File: config.mk
export PLATFORM = asap7
export DESIGN_NAME = pipelined_rca_adder
export DESIGN_NICKNAME = d
export VERILOG_FILES = /design/src/rtl/adder_pkg.sv /design/src/rtl/rca_chunk.sv /design/src/rtl/pipelined_rca_adder.sv
export SDC_FILE = /design/constraint.sdc
export NUM_CORES = 1
export LEC_CHECK = 0
export BUFFER_PORTS_ARGS = -buffer_cell BUFx2_ASAP7_75t_R
export CORE_MARGIN = 1
export CORE_UTILIZATION = 54
export CORNER = WC
export CTS_BUF_LIST = BUFx16f_ASAP7_75t_R
export CTS_CLUSTER_DIAMETER = 40
export CTS_CLUSTER_SIZE = 8
export DETAILED_ROUTE_END_ITERATION = 8
export PLACE_DENSITY = 0.82
export SYNTH_ARGS = -nofsm -noshare
export SYNTH_HDL_FRONTEND = slang
export SYNTH_SLANG_ARGS = --single-unit
File: constraint.sdc
# times in ps, capacitances in fF
create_clock -name clk -period 920 [get_ports clk]
set_clock_uncertainty 20 [all_clocks]
set_input_delay 0 -clock clk [delete_from_list [all_inputs] [get_ports clk]]
set_output_delay 0 -clock clk [all_outputs]
set_load 3 [all_outputs]
File: src/rtl/adder_pkg.sv
// Shared constants, stage control record and chunk-width helper for the pipelined ripple-carry adder.
package adder_pkg;

    localparam int DEFAULT_WIDTH  = 32;
    localparam int DEFAULT_STAGES = 4;

    // Per-stage control record; the data fields are sized per stage inside the top.
    typedef struct packed {
        logic valid;
        logic carry;
    } stage_ctrl_t;

    function automatic int chunk_w(input int width, input int stages);
        return (stages > 0) ? (width / stages) : width;
    endfunction

endpackage

File: src/rtl/rca_chunk.sv
// Combinational W-bit ripple-carry adder built from one-bit full-adder cells.
module rca_chunk
    import adder_pkg::*;
#(
    parameter int W = 8
) (
    input  logic [W-1:0] a,
    input  logic [W-1:0] b,
    input  logic         ci,
    output logic [W-1:0] s,
    output logic         co
);

    logic [W:0] c;

    assign c[0] = ci;

    for (genvar i = 0; i < W; i++) begin : g_fa
        assign s[i]   = a[i] ^ b[i] ^ c[i];
        assign c[i+1] = (a[i] & b[i]) | (c[i] & (a[i] ^ b[i]));
    end

    assign co = c[W];

endmodule

File: src/rtl/pipelined_rca_adder.sv
// Pipelined ripple-carry adder: one CHUNK-bit ripple add per stage, carry registered between stages.
// Optional signed-overflow output enabled by defining ADDER_OVF_FLAG_EN.
module pipelined_rca_adder
    import adder_pkg::*;
#(
    parameter int WIDTH  = DEFAULT_WIDTH,
    parameter int STAGES = DEFAULT_STAGES
) (
    input  logic             clk,
    input  logic             rst,
    input  logic             in_valid,
    output logic             in_ready,
    input  logic [WIDTH-1:0] a,
    input  logic [WIDTH-1:0] b,
    input  logic             cin,
    output logic             out_valid,
    input  logic             out_ready,
    output logic [WIDTH-1:0] sum,
    output logic             cout
`ifdef ADDER_OVF_FLAG_EN
    ,
    output logic             ovf
`endif
);

    localparam int CHUNK = chunk_w(WIDTH, STAGES);

    if (WIDTH < 1 || STAGES < 1 || STAGES > WIDTH || (WIDTH % STAGES) != 0) begin : g_param_check
        $error("pipelined_rca_adder: WIDTH must be a positive multiple of STAGES, 1 <= STAGES <= WIDTH");
    end

    // Global stall: every stage shifts together only when the output slot is free or being drained.
    logic advance;

    assign advance  = !out_valid || out_ready;
    assign in_ready = advance;

    for (genvar k = 0; k < STAGES; k++) begin : g_stage
        localparam int INW = WIDTH - k * CHUNK;   // operand bits not yet consumed on entry
        localparam int REM = INW - CHUNK;         // operand bits forwarded to later stages

        logic [INW-1:0]         in_a;
        logic [INW-1:0]         in_b;
        logic                   ci;
        logic                   vin;
        logic [CHUNK-1:0]       op_a;
        logic [CHUNK-1:0]       op_b;
        logic [CHUNK-1:0]       s;
        logic                   co;
        logic [(k+1)*CHUNK-1:0] sum_d;
        logic [(k+1)*CHUNK-1:0] sum_q;
        stage_ctrl_t            ctrl_q;

        if (k == 0) begin : g_src
            assign in_a  = a;
            assign in_b  = b;
            assign ci    = cin;
            assign vin   = in_valid;
            assign sum_d = s;
        end else begin : g_src
            assign in_a  = g_stage[k-1].g_fwd.a_q;
            assign in_b  = g_stage[k-1].g_fwd.b_q;
            assign ci    = g_stage[k-1].ctrl_q.carry;
            assign vin   = g_stage[k-1].ctrl_q.valid;
            assign sum_d = {s, g_stage[k-1].sum_q};
        end

        assign op_a = in_a[CHUNK-1:0];
        assign op_b = in_b[CHUNK-1:0];

        rca_chunk #(.W(CHUNK)) u_rca (
            .a  (op_a),
            .b  (op_b),
            .ci (ci),
            .s  (s),
            .co (co)
        );

        // NOTE: datapath registers are reset too, so sum/cout read 0 straight after reset.
        always_ff @(posedge clk or posedge rst) begin
            if (rst) begin
                ctrl_q <= '0;
                sum_q  <= '0;
            end else if (advance) begin
                ctrl_q <= '{valid: vin, carry: co};
                sum_q  <= sum_d;
            end
        end

        if (REM > 0) begin : g_fwd
            logic [REM-1:0] a_q;
            logic [REM-1:0] b_q;

            always_ff @(posedge clk or posedge rst) begin
                if (rst) begin
                    a_q <= '0;
                    b_q <= '0;
                end else if (advance) begin
                    a_q <= in_a[INW-1:CHUNK];
                    b_q <= in_b[INW-1:CHUNK];
                end
            end
        end
    end

    assign out_valid = g_stage[STAGES-1].ctrl_q.valid;
    assign cout      = g_stage[STAGES-1].ctrl_q.carry;
    assign sum       = g_stage[STAGES-1].sum_q;

`ifdef ADDER_OVF_FLAG_EN
    // The sign bits of both operands arrive with the last chunk, so ovf is formed there.
    logic sign_a;
    logic sign_b;
    logic sign_s;
    logic ovf_d;

    assign sign_a = g_stage[STAGES-1].op_a[CHUNK-1];
    assign sign_b = g_stage[STAGES-1].op_b[CHUNK-1];
    assign sign_s = g_stage[STAGES-1].s[CHUNK-1];
    assign ovf_d  = (sign_a == sign_b) && (sign_s != sign_a);

    always_ff @(posedge clk or posedge rst) begin
        if (rst) begin
            ovf <= 1'b0;
        end else if (advance) begin
            ovf <= ovf_d;
        end
    end
`endif

endmodule

File: asap7_excerpts/config.mk
# Excerpt of asap7/config.mk
# The design's config.mk overrides what is set with ?=.
export DONT_USE_CELLS          = *x1p*_ASAP7* *xp*_ASAP7*
export DONT_USE_CELLS          += SDF* ICG*
export IO_PLACER_H             ?= M4
export IO_PLACER_V             ?= M5
export PLACE_DENSITY ?= 0.60
export MIN_ROUTING_LAYER       ?= M2
export MIN_CLK_ROUTING_LAYER   ?= M4
export MAX_ROUTING_LAYER       ?= M7
File: asap7_excerpts/tech.lef
# Excerpt of asap7/lef/asap7_tech_1x_201209.lef
LAYER M1
  TYPE ROUTING ;
  DIRECTION VERTICAL ;
  PITCH 0.036 ;
  WIDTH 0.018 ;
END M1
LAYER M2
  TYPE ROUTING ;
  DIRECTION HORIZONTAL ;
  WIDTH 0.018 ;
  PITCH 0.045 0.036 ;
END M2
LAYER M3
  TYPE ROUTING ;
  DIRECTION VERTICAL ;
  PITCH 0.036 ;
  WIDTH 0.018 ;
END M3
LAYER M4
  TYPE ROUTING ;
  DIRECTION HORIZONTAL ;
  PITCH 0.048 ;
  WIDTH 0.024 ;
END M4
LAYER M5
  TYPE ROUTING ;
  DIRECTION VERTICAL ;
  PITCH 0.048 ;
  WIDTH 0.024 ;
END M5
LAYER M6
  TYPE ROUTING ;
  DIRECTION HORIZONTAL ;
  PITCH 0.064 ;
  WIDTH 0.032 ;
END M6
LAYER M7
  TYPE ROUTING ;
  DIRECTION VERTICAL ;
  PITCH 0.064 ;
  WIDTH 0.032 ;
  TYPE ROUTING ;
  DIRECTION VERTICAL ;
END M7
# Excerpt of asap7/lef/asap7sc7p5t_28_R_1x_220121a.lef
SITE asap7sc7p5t
  CLASS CORE ;
  SIZE 0.054 BY 0.270 ;
END asap7sc7p5t
File: asap7_excerpts/setRC.tcl
# Excerpt of asap7/setRC.tcl
# kohm/um and fF/um, for estimates until the routed wires are extracted.
set_layer_rc -layer M2 -resistance 4.62311E-02 -capacitance 1.84542E-01
set_layer_rc -layer M3 -resistance 3.63251E-02 -capacitance 1.53955E-01
set_layer_rc -layer M4 -resistance 2.03083E-02 -capacitance 1.89434E-01
set_layer_rc -layer M5 -resistance 1.93005E-02 -capacitance 1.71593E-01
set_layer_rc -layer M6 -resistance 1.18619E-02 -capacitance 1.76146E-01
set_layer_rc -layer M7 -resistance 1.25311E-02 -capacitance 1.47030E-01
set_wire_rc -signal -resistance 3.23151E-02 -capacitance 1.73323E-01
set_wire_rc -clock -resistance 5.13971E-02 -capacitance 1.44549E-01
File: asap7_excerpts/cells.lib
/* Excerpt of the cell library that the flow read, with its values unchanged. Cells: for some kinds
   of gate, the type with the most instances after synthesis of the first run. It also covers part
   of the worst setup path after synthesis of the first run. Some of that path's arcs have their
   delay table, with only the index points near the path's slews and loads. Of an arc's conditions,
   only those that set its delay on the path are kept. All files have the units and conditions of
   the first. Everything else is left out. */
/* asap7/lib/NLDM/asap7sc7p5t_INVBUF_RVT_SS_nldm_220122.lib.gz */
library (asap7sc7p5t_INVBUF_RVT_SS_nldm_211120) {
  delay_model : table_lookup;
  capacitive_load_unit (1,ff);
  leakage_power_unit : "1pW";
  time_unit : "1ps";
  voltage_unit : "1V";
  input_threshold_pct_fall : 50;
  input_threshold_pct_rise : 50;
  nom_temperature : 100;
  nom_voltage : 0.63;
  output_threshold_pct_fall : 50;
  output_threshold_pct_rise : 50;
  slew_lower_threshold_pct_fall : 10;
  slew_lower_threshold_pct_rise : 10;
  slew_upper_threshold_pct_fall : 90;
  slew_upper_threshold_pct_rise : 90;
  operating_conditions (PVT_0P63V_100C) {
    process : 1;
    temperature : 100;
    voltage : 0.63;
  }
  lu_table_template (delay_template_7x7_x1) {
    variable_1 : input_net_transition;
    variable_2 : total_output_net_capacitance;
  }
  cell (INVx1_ASAP7_75t_R) {
    area : 0.04374;
    leakage_power () {
      value : 707.158;
    }
    pin (Y) {
      direction : output;
      function : "!A";
      timing () {
        related_pin : "A";
        timing_sense : negative_unate;
        timing_type : combinational;
        cell_fall (delay_template_7x7_x1) {
          index_1 ("20, 40, 80");
          index_2 ("0.72, 1.44, 2.88, 5.76");
          values ( \
            "13.3213, 17.2632, 24.2587, 38.2193", \
            "17.9629, 23.5335, 31.9242, 45.8725", \
            "24.2246, 32.2549, 44.0278, 61.344" \
          );
        }
      }
    }
    pin (A) {
      direction : input;
      capacitance : 0.578766;
      rise_capacitance : 0.578766;
      fall_capacitance : 0.578112;
    }
  }
}
/* asap7/lib/NLDM/asap7sc7p5t_OA_RVT_SS_nldm_211120.lib.gz */
library (asap7sc7p5t_OA_RVT_SS_nldm_211120) {
  lu_table_template (delay_template_7x7_x1) {
    variable_1 : input_net_transition;
    variable_2 : total_output_net_capacitance;
  }
  cell (OA21x2_ASAP7_75t_R) {
    area : 0.10206;
    leakage_power () {
      value : 2495.68;
    }
    pin (Y) {
      direction : output;
      function : "(A1 * B) + (A2 * B)";
      timing () {
        related_pin : "B";
        timing_sense : positive_unate;
        timing_type : combinational;
        when : "(A1 * !A2)";
        cell_rise (delay_template_7x7_x1) {
          index_1 ("10, 20, 40, 80");
          index_2 ("1.44, 2.88");
          values ( \
            "32.7354, 38.5181", \
            "35.238, 41.0318", \
            "40.1875, 45.9779", \
            "48.4416, 54.4008" \
          );
        }
      }
    }
    pin (A1) {
      direction : input;
      capacitance : 0.513005;
      rise_capacitance : 0.508331;
      fall_capacitance : 0.513005;
    }
    pin (A2) {
      direction : input;
      capacitance : 0.542924;
      rise_capacitance : 0.542924;
      fall_capacitance : 0.542145;
    }
    pin (B) {
      direction : input;
      capacitance : 0.531608;
      rise_capacitance : 0.531608;
      fall_capacitance : 0.525547;
    }
  }
  cell (OAI21x1_ASAP7_75t_R) {
    area : 0.11664;
    pin (Y) {
      direction : output;
      function : "(!A1 * !A2) + (!B)";
      timing () {
        related_pin : "B";
        timing_sense : negative_unate;
        timing_type : combinational;
        when : "(!A1 * A2)";
        cell_rise (delay_template_7x7_x1) {
          index_1 ("40, 80");
          index_2 ("0.72, 1.44");
          values ( \
            "17.3281, 21.4782", \
            "22.5273, 28.4069" \
          );
        }
      }
    }
    pin (A1) {
      direction : input;
      capacitance : 1.02824;
      rise_capacitance : 1.02824;
      fall_capacitance : 1.01848;
    }
    pin (A2) {
      direction : input;
      capacitance : 0.874367;
      rise_capacitance : 0.874367;
      fall_capacitance : 0.872499;
    }
    pin (B) {
      direction : input;
      capacitance : 1.16756;
      rise_capacitance : 1.16664;
      fall_capacitance : 1.16756;
    }
  }
}
/* asap7/lib/NLDM/asap7sc7p5t_SEQ_RVT_SS_nldm_220123.lib */
library (asap7sc7p5t_SEQ_RVT_SS_nldm_220123) {
  lu_table_template (delay_template_7x7) {
    variable_1 : input_net_transition;
    variable_2 : total_output_net_capacitance;
  }
  cell (DFFASRHQNx1_ASAP7_75t_R) {
    area : 0.37908;
    leakage_power () {
      value : 4004.39;
    }
    pin (QN) {
      direction : output;
      function : "IQN";
      timing () {
        related_pin : "CLK";
        timing_sense : non_unate;
        timing_type : rising_edge;
        cell_rise (delay_template_7x7) {
          index_1 ("5, 10");
          index_2 ("0.72, 1.44");
          values ( \
            "75.4111, 83.5419", \
            "77.2531, 85.3986" \
          );
        }
      }
    }
    pin (CLK) {
      direction : input;
      capacitance : 0.433982;
      rise_capacitance : 0.433982;
      fall_capacitance : 0.433396;
    }
    pin (D) {
      direction : input;
      capacitance : 0.527811;
      rise_capacitance : 0.527811;
      fall_capacitance : 0.521693;
    }
    pin (RESETN) {
      direction : input;
      capacitance : 0.704025;
      rise_capacitance : 0.704025;
      fall_capacitance : 0.701066;
    }
    pin (SETN) {
      direction : input;
      capacitance : 1.02641;
      rise_capacitance : 1.02641;
      fall_capacitance : 1.0259;
    }
    ff (IQN,IQNN) {
      clear : "!SETN";
      clocked_on : "CLK";
      next_state : "!D";
      preset : "!RESETN";
    }
  }
}
/* asap7/lib/NLDM/asap7sc7p5t_SIMPLE_RVT_SS_nldm_211120.lib.gz */
library (asap7sc7p5t_SIMPLE_RVT_SS_nldm_211120) {
  lu_table_template (delay_template_7x7_x1) {
    variable_1 : input_net_transition;
    variable_2 : total_output_net_capacitance;
  }
  cell (FAx1_ASAP7_75t_R) {
    area : 0.20412;
    pin (CON) {
      direction : output;
      function : "(!A * !B) + (!A * !CI) + (!B * !CI)";
      timing () {
        related_pin : "B";
        timing_sense : negative_unate;
        timing_type : combinational;
        when : "(!A * CI)";
        cell_rise (delay_template_7x7_x1) {
          index_1 ("20, 40, 80");
          index_2 ("0.72, 1.44");
          values ( \
            "35.271, 44.8425", \
            "41.2688, 50.8346", \
            "52.4796, 63.4268" \
          );
        }
      }
      timing () {
        related_pin : "CI";
        timing_sense : negative_unate;
        timing_type : combinational;
        when : "(!A * B)";
        cell_rise (delay_template_7x7_x1) {
          index_1 ("20, 40");
          index_2 ("0.72, 1.44");
          values ( \
            "32.0129, 41.5366", \
            "38.159, 47.5405" \
          );
        }
      }
    }
    pin (SN) {
      direction : output;
      function : "(A * B * !CI) + (A * !B * CI) + (!A * B * CI) + (!A * !B * !CI)";
      timing () {
        related_pin : "CI";
        timing_sense : positive_unate;
        timing_type : combinational;
        when : "(!A * B)";
        cell_fall (delay_template_7x7_x1) {
          index_1 ("20, 40, 80");
          index_2 ("0.72, 1.44");
          values ( \
            "60.3118, 82.4697", \
            "65.8908, 87.9102", \
            "77.0041, 100.168" \
          );
        }
      }
    }
    pin (A) {
      direction : input;
      capacitance : 1.68142;
      rise_capacitance : 1.68142;
      fall_capacitance : 1.67812;
    }
    pin (B) {
      direction : input;
      capacitance : 1.83977;
      rise_capacitance : 1.83875;
      fall_capacitance : 1.83977;
    }
    pin (CI) {
      direction : input;
      capacitance : 1.3961;
      rise_capacitance : 1.3915;
      fall_capacitance : 1.3961;
    }
  }
}
# Use of the excerpt's cells after synthesis of the first run
synth_cell_usage:
  columns: ["cell_type", "count", "area_um2"]
  rows:
  - ["DFFASRHQNx1", 184, 69.751]
  - ["OA21x2", 183, 18.677]
  - ["INVx1", 147, 6.430]
  - ["OAI21x1", 68, 7.932]
  - ["FAx1", 32, 6.532]
  - ["types not in the excerpt (10)", 179, 17.365]
  - ["all cells", 793, 126.686]

# Slew, load and delay along the worst setup path after synthesis of the first run
# OpenSTA, ideal clock, no wires.
synth_launch:
  path_type: "reg-to-reg"
  launch_clock_arrival_ps: 0.0
synth_arcs:
  columns: ["cell_type", "pins", "edge_in_out", "input_transition_ps", "fanout", "load_fF", "cell_delay_ps"]
  rows:
  - ["DFFASRHQNx1", "CLK->QN", "rise->rise", 0.0, 1, 0.58, 72.0]
  - ["INVx1", "A->Y", "rise->fall", 27.7, 2, 2.35, 24.4]
  - ["FAx1", "B->CON", "fall->rise", 29.0, 1, 0.58, 36.1]
  - ["INVx1", "A->Y", "rise->fall", 52.3, 1, 1.40, 25.8]
  - ["FAx1", "CI->CON", "fall->rise", 26.8, 1, 0.58, 32.3]
  - ["INVx1", "A->Y", "rise->fall", 52.5, 1, 1.40, 25.9]
  - ["FAx1", "CI->CON", "fall->rise", 26.9, 1, 0.58, 32.3]
  - ["INVx1", "A->Y", "rise->fall", 52.5, 1, 1.40, 25.9]
  - ["FAx1", "CI->CON", "fall->rise", 26.9, 1, 0.58, 32.3]
  - ["INVx1", "A->Y", "rise->fall", 52.5, 1, 1.40, 25.9]
  - ["FAx1", "CI->CON", "fall->rise", 26.9, 1, 0.58, 32.3]
  - ["INVx1", "A->Y", "rise->fall", 52.5, 1, 1.40, 25.9]
  - ["FAx1", "CI->CON", "fall->rise", 26.9, 1, 0.58, 32.3]
  - ["INVx1", "A->Y", "rise->fall", 52.5, 1, 1.40, 25.9]
  - ["FAx1", "CI->CON", "fall->rise", 26.9, 1, 0.58, 32.3]
  - ["INVx1", "A->Y", "rise->fall", 52.5, 1, 1.40, 25.9]
  - ["FAx1", "CI->SN", "fall->fall", 26.9, 1, 1.17, 76.0]
  - ["OAI21x1", "B->Y", "fall->rise", 52.2, 1, 0.53, 17.7]
  - ["OA21x2", "B->Y", "rise->rise", 27.3, 1, 0.53, 33.4]
synth_path_end:
  t_arrival_ps: 634.2
  required_ps: 865.7
  setup_slack_ps: 231.5

==> results of run 1 <==
## power groups by stage
stage	Combinational, W	Sequential (W)	Clock (W)
6_report	0.000397	0.000353	0.000186
5_1_grt	0.000419	0.000357	0.000193
4_1_cts	0.000388	0.000352	0.000187
3_5_place_dp	0.000370	0.000356	0
3_3_place_gp	0.000364	0.000354	0
2_1_floorplan	0.000329	0.000351	0
## path summary, 6_finish.rpt
check	slack (ps)	start	end	cells after the start
min reg2reg	60	g_stage[3].vin	out_valid	1
max reg2reg	176	g_stage[0].g_fwd.b_q[0]	g_stage[1].sum_q[15]	18
min in group clk	3	b[27]	g_stage[0].g_fwd.b_q[19]	5
max in group asynchronous	606	rst	sum[30]	5
min	-7	rst	sum[4]	4
max	176	g_stage[0].g_fwd.b_q[0]	g_stage[1].sum_q[15]	18
## sequential cells by signal, indices dropped and copies added, names as in the netlist
register,cells
g_stage.g_fwd.a_q,48
g_stage.g_fwd.b_q,48
g_stage.sum_q,48
sum,32
g_stage.ci,3
g_stage.vin,3
cout,1
out_valid,1
## per-stage QoR
step                      hold slack (ps)  instances  utilization (%)  total power [W]  setup slack [ps]
after floorplan                      8.17        976                -         0.000680              13.8
after global placement               34.8       1139             61.2         0.000718               204
after detailed placement             35.1       1139             61.2         0.000726               191
after CTS                          0.0139       1346             70.1         0.000928               176
after global routing                0.338       1348             70.5         0.000969               137
final                               -7.28       1348             70.5         0.000937               176
## logic make-up (layout without fill, tap and decap cells)
family | after synthesis | count (layout) | synth area share, %
other cells | 1 | 184 | 0.0345
simple gates | 2 | 2 | 0.184
buf+inv | 208 | 468 | 9.10
compound gates | 366 | 366 | 30.5
flops | 184 | 184 | 55.1
fa+ha+maj | 32 | 32 | 5.16
## synthesized netlist by cell type (all sizes together)
cell       number  area [µm²]
BUF            60        5.04
TIEHI           1      0.0437
AO21           49        4.29
FA             32        6.53
DFFASRHQN     184        69.8
INV           148        6.49
NOR2            1       0.146
OA21          183        18.7
OAI21          68        7.93
NAND2           1      0.0875
AOI21          66        7.70
## area by class of cell
cell class	instances	area (µm²)	area share, %
clock buffer	17	5.45	3.35
clock inverter	15	2.46	1.51
inverter	148	6.55	4.02
multi-input combinational	400	45.4	27.8
sequential	184	69.8	42.8
tap	112	3.27	2.00
tie	184	8.05	4.94
timing repair buffer	288	22.0	13.5
## critical path: cells and delay by family (launching register included)
kind            cells  cell delay [ps]
compound gates      2               57
buf+inv             8              220
fa+ha+maj           8              323
flops               1               82
## per-layer routing
layer / part of all wire, % / routed length, µm
M2: 35 / 833
M3: 52 / 1240
M4: 11 / 254
M5: 3.2 / 76
M6: 0 / 0
M7: 0 / 0
## placed cells by master (no fill, tap or decap), drive strengths merged
| cell type | instances |
|---|---|
| DFFASRHQN | 184 |
| AO21 | 49 |
| OA21 | 183 |
| FA | 32 |
| AOI21 | 66 |
| CKINVDC | 5 |
| INV | 158 |
| BUF | 305 |
| NAND2 | 1 |
| TIEHI | 184 |
| OAI21 | 68 |
| NOR2 | 1 |
==> results.json, run 1 <==
{
  "floorplan.die.width_um": 17.3,
  "wire_per_inst_um": 1.79,
  "final_antenna_net_count": 0,
  "setup-tns-final_ps": 0,
  "cp.required_ps": 942,
  "dp_hpwl_mm": 1.45,
  "min_path_type": "in -> async",
  "cts_resized": 0,
  "crit_arrival_ps": 766,
  "cpMaxStageDelayCell": "DFFASRHQNx1",
  "drtPass1Iterations": 4,
  "max_freq_mhz": 1340,
  "comb_power_share_pct": 42.4,
  "cts_buffers": 17,
  "crit_type": "reg -> reg",
  "pwr-share-seq_pct": 37.7,
  "num_antenna_cells": 0,
  "grt_pass1_wl_mm": 4.02,
  "rows": 56,
  "crit_path_cell_trace": "INVx1 -> FAx1 -> INVx1 -> FAx1 -> INVx1 -> FAx1 -> INVx1 -> FAx1 -> INVx1 -> FAx1 -> INVx1 -> FAx1 -> INVx1 -> FAx1 -> INVx1 -> FAx1 -> OA21x2 -> AOI21x1",
  "seq_area_frac_synth_pct": 55.1,
  "yosys_warnings": 1,
  "internal_power_w": 0.000601,
  "drtIter0Drc": 328,
  "leakage_nw": 1430,
  "finalMaxSlewViolations": 0,
  "power_frac_clock_pct": 19.9,
  "power_switching_w": 0.000335,
  "grt_pass1_vias": 8164,
  "final-setup-viol-count": 0,
  "finalHoldViolCount": 6,
  "n_fill_cell": 988,
  "grt_util_m2_pct": 24.6,
  "status": "complete, but fails checks",
  "timing.hold.ws_ps": -7.28,
  "clk_pin_slew_ps": 19,
  "numClockSinks": 184,
  "grt.busiest_layer": "M2",
  "grt_max_degree": 99,
  "io_pins": 104,
  "post-cts-setup-buffers": 0,
  "hold_buffers": 175,
  "routabilityCongestion": 0.546,
  "end_kind": "register",
  "finalCritPeriodShare_pct": 80.9,
  "design_area_um2": 163,
  "rsz0062_at_grt": "false",
  "grt_usage_pct": 10.1,
  "pwr_density_cell_nw_per_um2": 5750,
  "placed_cell_area_um2": 141,
  "die_y_um": 17.3,
  "worstPathMaxFanout": 2,
  "drv_cap": 0,
  "die_area_um2": 300,
  "vias_per_cell": 6.49,
  "critPathLaunchType": "register",
  "clk_latency_ps": 85,
  "cts_tree": "built",
  "vdd_drop_max_mv": 2.83,
  "syn_to_final_growth_pct": 28.6,
  "layout.nets": 1324,
  "overflow": 0,
  "portBuffers": 103,
  "m4_usage_pct": 2.53,
  "violations": "negative hold slack",
  "ctsHtreeMaxLevel": 4,
  "drive_gt1_share_pct": 40.9,
  "tightest_slew_ps": 303,
  "num_vias": 8751,
  "initial_core_util_pct": 54.8,
  "drt_drc_violations_left": 0,
  "clockBufferDepth": 2,
  "core-area_um2": 231,
  "crit_path_max_incr_delay_ps": 82,
  "max_slew_margin_pct": 5.37,
  "syn_area_um2": 127,
  "min_period_ps": 744,
  "synth_cells": 793,
  "synth_cell_types": 15,
  "power_switching_share_pct": 35.7,
  "routed_wirelength_mm": 2.41,
  "syn_area_per_cell_um2": 0.160,
  "root_buffer": "BUFx16f",
  "synth-seq-cells": 184,
  "m3_usage_pct": 20.0
}
(Power assumes the default switching activity.)
==> run 2: changes to the inputs <==
--- a/config.mk
+++ b/config.mk
@@ -7,13 +7,13 @@
 export LEC_CHECK = 0
 export BUFFER_PORTS_ARGS = -buffer_cell BUFx2_ASAP7_75t_R
 export CORE_MARGIN = 1
-export CORE_UTILIZATION = 54
+export CORE_UTILIZATION = 59
 export CORNER = WC
 export CTS_BUF_LIST = BUFx16f_ASAP7_75t_R
 export CTS_CLUSTER_DIAMETER = 40
 export CTS_CLUSTER_SIZE = 8
 export DETAILED_ROUTE_END_ITERATION = 8
-export PLACE_DENSITY = 0.82
+export PLACE_DENSITY = 0.85
 export SYNTH_ARGS = -nofsm -noshare
 export SYNTH_HDL_FRONTEND = slang
 export SYNTH_SLANG_ARGS = --single-unit
==> constraint.sdc (replaced) <==
# times in ps, capacitances in fF
create_clock -name clk -period 780 [get_ports clk]
set_clock_uncertainty 20 [all_clocks]
set_input_delay 0 -clock clk [delete_from_list [all_inputs] [get_ports clk]]
set_output_delay 0 -clock clk [all_outputs]
set_load 3 [all_outputs]
==> run 2 against run 1 <==
The flow finishes with violations (max-slew violations). Clock power grew 16%. Wire length rose by 3.6%. Register-to-register slack lost 140 ps. Cell area down 1.1%. First-iteration DRC count shrank 8.8%. Sequential share of layout area is 0.48 points higher. Global-route usage increased by 1.2 points. Critical endpoint unchanged.
==> results.json, run 2 (synthesis gave the netlist of run 1 again) <==
{
  "ctsHtreeMaxLevel": 4,
  "pre_cts_slack_ps": 55.2,
  "postLayoutCoreUtil_pct": 77.2,
  "crit_type": "reg -> reg",
  "final-setup-viol-count": 0,
  "tightest_slew_ps": 398,
  "vdd_drop_max_mv": 2.68,
  "grt_pass1_vias": 8353,
  "num_vias": 8908,
  "floorplan.die.width_um": 16.7,
  "clockBufferDepth": 2,
  "critPathLaunchType": "register",
  "crit_arrival_ps": 770,
  "numClockSinks": 184,
  "drtIter0Drc": 299,
  "worstPathMaxFanout": 2,
  "reg_top3": "g_stage.g_fwd.a_q (48), g_stage.g_fwd.b_q (48), g_stage.sum_q (48)",
  "wl_m2_um": 803,
  "portBuffers": 103,
  "cts_tree": "built",
  "placed_cell_area_um2": 141,
  "die_area_um2": 277,
  "vias_per_cell": 6.63,
  "cpMaxStageDelayCell": "DFFASRHQNx1",
  "initial_core_util_pct": 60.7,
  "core-area_um2": 209,
  "end_kind": "register",
  "dp_hpwl_mm": 1.41,
  "setup_ws_ps": 31.6,
  "timing.hold.ws_ps": 4.67,
  "routed_wirelength_mm": 2.50,
  "n_fill_cell": 823,
  "min_period_ps": 748,
  "status": "complete, but fails checks",
  "crit_path_cell_trace": "INVx1 -> FAx1 -> INVx1 -> FAx1 -> INVx1 -> FAx1 -> INVx1 -> FAx1 -> INVx1 -> FAx1 -> INVx1 -> FAx1 -> INVx1 -> FAx1 -> INVx1 -> FAx1 -> OA21x2 -> AOI21x1",
  "grt_pass1_wl_mm": 4.12,
  "finalMaxSlewViolations": 99,
  "final_antenna_net_count": 0,
  "num_antenna_cells": 0,
  "violations": "max-slew violations",
  "max_freq_mhz": 1340,
  "rows": 53,
  "seq_area_um2": 69.8,
  "cts_buffers": 17,
  "routabilityCongestion": 0.546,
  "leakage_nw": 1400,
  "overflow": 0,
  "wire_per_inst_um": 1.86,
  "route.m3.wl_mm": 1.27,
  "drive_gt1_share_pct": 41.0,
  "die_y_um": 16.7,
  "design_area_um2": 161,
  "root_buffer": "BUFx16f",
  "wl_m4_um": 333,
  "drv_cap": 0,
  "cp.buffers_inverters": 8,
  "crit_path_max_incr_delay_ps": 82,
  "multi_input_area_um2": 45.4,
  "cp.required_ps": 802,
  "final_cell_mix": "BUFx2, DFFASRHQNx1, TIEHIx1",
  "post-cts-setup-buffers": 0,
  "rsz0062_at_grt": "true",
  "final_common_cell": "BUFx2",
  "drt_drc_violations_left": 0,
  "finalHoldViolCount": 0,
  "syn_to_final_growth_pct": 27.2,
  "top_layer": "M5",
  "grt_usage_pct": 11.4,
  "clk_latency_ps": 84,
  "drtPass1Iterations": 4,
  "finalCritPeriodShare_pct": 96.0,
  "grt_max_degree": 116,
  "critical-path-top-delay-family": "adder cells",
  "layout.nets": 1325,
  "max_slew_margin_pct": -24.3,
  "clk_pin_slew_ps": 19,
  "pwr_density_cell_nw_per_um2": 6800,
  "io_pins": 104,
  "min_path_type": "in -> reg"
}
## run 2: cell count changes in the layout (fill, tap and decap cells not counted), sizes merged
cell     previous run  this run
BUF               305       306
CKINVDC             5         0
INV               158       163
## run 2: cell type report
type | instances | area share [%]
clock buffer | 17 | 3.38
inverter | 148 | 4.09
clock inverter | 15 | 0.805
tie | 184 | 4.99
timing repair buffer | 289 | 13.4
tap | 106 | 1.92
multi-input combinational | 400 | 28.1
sequential | 184 | 43.3
## run 2: what timing repair did
| item | in CTS | in global routing |
|---|---|---|
| hold buffers | 178 | 1 |
| setup endpoints to repair | 0 | 1 |
| gates resized for setup | 0 | 1 |
| endpoints found under the hold margin | 176 | 1 |
## run 2: routing by layer
metal	global-route usage (%)	vias to the layer above
M6	0	0
M3	22.5	810
M5	3.47	0
M7	0	-
M2	27.1	4852
M1	-	3162
M4	3.07	84
## run 2: where the power goes
part / internal (W) / switching, W / total [W]
Clock: 0.000124 / 0.0000914 / 0.000215
Combinational: 0.000218 / 0.000244 / 0.000463
Sequential: 0.000360 / 0.0000573 / 0.000417
## run 2: through the flow
stage               instances  power, W  setup TNS [ps]
finish                   1343   0.00110               0
global route             1343   0.00113           -1.25
CTS                      1342   0.00109               0
detailed placement       1132  0.000856               0
global placement         1132  0.000846               0
floorplan                 976  0.000800               0
## run 2: worst reg2reg max path, delay by kind of cell (launching register included)
family | cells | stage delay [ps]
buffers and inverters | 8 | 225
DFF | 1 | 82
AOI/OAI and AO/OA | 2 | 55
adders and majority gates | 8 | 325
## run 2: worst paths after layout
check | from | endpoint | slack (ps) | cells past startpoint
worst max-delay path | g_stage[0].g_fwd.b_q[0] | g_stage[1].sum_q[15] | 32 | 18
worst min-delay path | a[31] | g_stage[0].g_fwd.a_q[23] | 5 | 5
worst max register to register | g_stage[0].g_fwd.b_q[0] | g_stage[1].sum_q[15] | 32 | 18
worst min register to register | g_stage[0].sum_q[0] | g_stage[0].sum_q[0] | 64 | 1
max in group asynchronous | rst | g_stage[0].g_fwd.b_q[23] | 529 | 5
min in group asynchronous | rst | sum[9] | 5 | 4
==> run 3: changes to the inputs <==
--- a/config.mk
+++ b/config.mk
@@ -7,13 +7,15 @@
 export LEC_CHECK = 0
 export BUFFER_PORTS_ARGS = -buffer_cell BUFx2_ASAP7_75t_R
 export CORE_MARGIN = 1
-export CORE_UTILIZATION = 59
+export CORE_UTILIZATION = 60
 export CORNER = WC
 export CTS_BUF_LIST = BUFx16f_ASAP7_75t_R
 export CTS_CLUSTER_DIAMETER = 40
 export CTS_CLUSTER_SIZE = 8
 export DETAILED_ROUTE_END_ITERATION = 8
-export PLACE_DENSITY = 0.85
+export PLACE_DENSITY = 0.86
 export SYNTH_ARGS = -nofsm -noshare
 export SYNTH_HDL_FRONTEND = slang
+export SYNTH_HIERARCHICAL = 1
+export SYNTH_MINIMUM_KEEP_SIZE = 0
 export SYNTH_SLANG_ARGS = --single-unit
==> run 3 against run 2 <==
The flow finishes with violations (negative setup slack). Total power rose by 5.6%. Combinational power is 15% higher. Non-clock buffer count is 28 lower. Sequential share of layout area is 0.47 points lower.
==> results.json, run 3 <==
{
  "power_frac_clock_pct": 18.5,
  "r2r-end": "sum[31]",
  "critical-path-top-delay-family": "adder cells",
  "leakage_nw": 1430,
  "grt_usage_pct": 10.3,
  "critPathLaunchType": "register",
  "power_switching_w": 0.000420,
  "clockBufferDepth": 2,
  "multi_input_area_um2": 44.3,
  "syn_to_final_growth_pct": 24.5,
  "final_antenna_net_count": 0,
  "drv_cap": 0,
  "crit_arrival_ps": 843,
  "pwr-share-seq_pct": 35.6,
  "setup_ws_ps": -36.3,
  "violations": "negative setup slack",
  "hp-start": "a[3]",
  "finalHoldViolCount": 0,
  "finalMaxSlewViolations": 0,
  "core-area_um2": 214,
  "synth_top_area_share_pct": 53.3,
  "layout.nets": 1357,
  "crit-reg2reg-launch": "g_stage[2].g_fwd.a_q[0]",
  "synth-seq-cells": 184,
  "max_freq_mhz": 1230,
  "die_y_um": 16.8,
  "finalCritPeriodShare_pct": 105,
  "rsz0062_at_grt": "true",
  "clk_pin_slew_ps": 18,
  "clk_latency_ps": 84,
  "cts_tree": "built",
  "final_cell_mix": "BUFx2, DFFASRHQNx1, TIEHIx1",
  "drt_drc_violations_left": 0,
  "design_area_um2": 163,
  "seq_area_um2": 69.8,
  "end_kind": "register",
  "vdd_drop_max_mv": 2.80,
  "synth_cells": 854,
  "portBuffers": 103,
  "cpMaxStageDelayCell": "FAx1",
  "dp_hpwl_mm": 1.40,
  "syn_area_per_cell_um2": 0.153,
  "num_antenna_cells": 0,
  "ys.flop_type": "DFFASRHQNx1",
  "die_area_um2": 281,
  "placed_cell_area_um2": 145,
  "whs_path_depth": 5,
  "final_common_cell": "BUFx2",
  "async_flop_share_pct": 100,
  "routed_wirelength_mm": 2.28,
  "power_switching_share_pct": 36.3,
  "vias_per_cell": 6.34,
  "crit_path_cell_trace": "INVx2 -> FAx1 -> INVx3 -> FAx1 -> INVx3 -> FAx1 -> INVx3 -> FAx1 -> INVx3 -> FAx1 -> INVx3 -> FAx1 -> INVx3 -> FAx1 -> INVx3 -> FAx1 -> INVx3 -> OA21x2 -> AO21x1",
  "wire_per_inst_um": 1.66,
  "routabilityCongestion": 0.565,
  "synth_common_cells": "DFFASRHQNx1, OA21x2, INVx1",
  "cp.required_ps": 807,
  "drtPass1Iterations": 4,
  "post-cts-setup-buffers": 0,
  "crit_path_max_incr_delay_ps": 97,
  "ctsHtreeMaxLevel": 4,
  "cp.buffers_inverters": 9,
  "floorplan.die.width_um": 16.8,
  "final-setup-viol-count": 3,
  "synthMostInstantiatedCell": "DFFASRHQNx1",
  "io_pins": 104,
  "worstRegToRegCells": 19,
  "grt_pass1_vias": 8158,
  "yosys_warnings": 36,
  "comb_power_share_pct": 45.9,
  "rows": 54,
  "post-synth-top-area-cell": "DFFASRHQNx1",
  "seq_area_frac_synth_pct": 53.3,
  "grt_pass1_wl_mm": 3.85,
  "pwr_density_cell_nw_per_um2": 7100,
  "cts_buffers": 17,
  "grt_max_degree": 105,
  "min_to": "g_stage[0].sum_q[3]",
  "postLayoutCoreUtil_pct": 76.1,
  "min_path_type": "in -> reg",
  "min_period_ps": 816,
  "worstPathMaxFanout": 2,
  "num_vias": 8726,
  "n_fill_cell": 937,
  "reg_top3": "g_stage.g_fwd.a_q (48), g_stage.g_fwd.b_q (48), g_stage.sum_q (48)",
  "root_buffer": "BUFx16f",
  "crit_start": "g_stage[2].g_fwd.a_q[0]",
  "tightest_slew_ps": 281,
  "synth_area_leaders": "DFFASRHQNx1, OA21x2, AO21x1",
  "numClockSinks": 184,
  "synth_cell_types": 17,
  "drive_gt1_share_pct": 43.2,
  "status": "complete, but fails checks",
  "crit_type": "reg -> reg",
  "initial_core_util_pct": 61.1,
  "max_slew_margin_pct": 12.1,
  "drtIter0Drc": 332,
  "syn_area_um2": 131,
  "overflow": 0,
  "reg2reg_slack_ps": -36,
  "internal_power_w": 0.000736
}
-- run 3: cell count changes after synthesis --
cell / previous run / this run
BUFx2: 30 / 24
BUFx3: 23 / 26
INVx1: 147 / 143
AOI21x1: 66 / 42
INVx3: 0 / 64
AO21x1: 49 / 85
BUFx4f: 6 / 1
BUFx6f: 1 / 9
BUFx12f: 0 / 1
OAI21x1: 68 / 56
-- run 3: area by class of cell --
cell class / count / share of cell area [%]
flip-flops and latches: 184 / 42.8
multi-input cells: 400 / 27.2
repair buffers: 261 / 12.0
inverters: 208 / 6.84
tie cells: 184 / 4.94
clock buffers: 17 / 3.35
well taps: 108 / 1.93
clock inverters: 15 / 0.904
-- run 3: worst max-delay path by stage --
stage,end,cells past startpoint
detailed placement,sum[31],19
CTS,sum[31],19
finish,sum[31],19
floorplan,sum[31],19
global route,sum[31],19
global placement,g_stage[1].sum_q[15],19
-- run 3: worst min-delay path, stage by stage --
cell and delay (ps):
BUFx2 26, FAx1 35, INVx3 12, OA21x2 23
AO21x1 27
-- run 3: cells by family (layout without fill, tap and decap cells) --
group	after synthesis	after routing	synth area share, %
compound gates	366	366	28.7
simple gates	2	2	0.178
fa+ha+maj	32	32	4.99
buf+inv	269	501	12.8
flops	184	184	53.3
other cells	1	184	0.0334
-- run 3: what timing repair did --
item,in CTS,in global routing
pin swaps,2,2
hold buffers,150,1
endpoints found under the setup margin,3,4
endpoints found under the hold margin,135,1
-- run 3: power by group through the flow --
| stage | sequential (W) | combinational [W] | clock [W] |
|---|---|---|---|
| 2_1_floorplan | 0.000409 | 0.000465 | 0 |
| 3_3_place_gp | 0.000412 | 0.000504 | 0 |
| 3_5_place_dp | 0.000415 | 0.000512 | 0 |
| 4_1_cts | 0.000412 | 0.000530 | 0.000216 |
| 5_1_grt | 0.000417 | 0.000559 | 0.000223 |
| 6_report | 0.000412 | 0.000531 | 0.000214 |
-- run 3: through the flow --
step	worst slack [ps]	instances	hold WS [ps]	total power (W)	setup TNS [ps]
CTS	-44.6	1376	0.294	0.00116	-76.5
global placement	-0.0693	1194	28.4	0.000917	-0.131
finish	-36.3	1377	0.867	0.00116	-66.9
global route	-67.1	1377	0.626	0.00120	-166
detailed placement	-21.1	1194	27.5	0.000927	-50.3
floorplan	16.0	1037	8.17	0.000873	0
-- run 3: routing by layer --
| layer | vias to the layer above | wire length [µm] | global-route usage, % |
|---|---|---|---|
| M1 | 3228 | - | - |
| M7 | - | 0 | 0 |
| M5 | 0 | 69 | 2.75 |
| M3 | 595 | 1170 | 20.8 |
| M2 | 4828 | 787 | 24.7 |
| M6 | 0 | 0 | 0 |
| M4 | 75 | 254 | 2.56 |
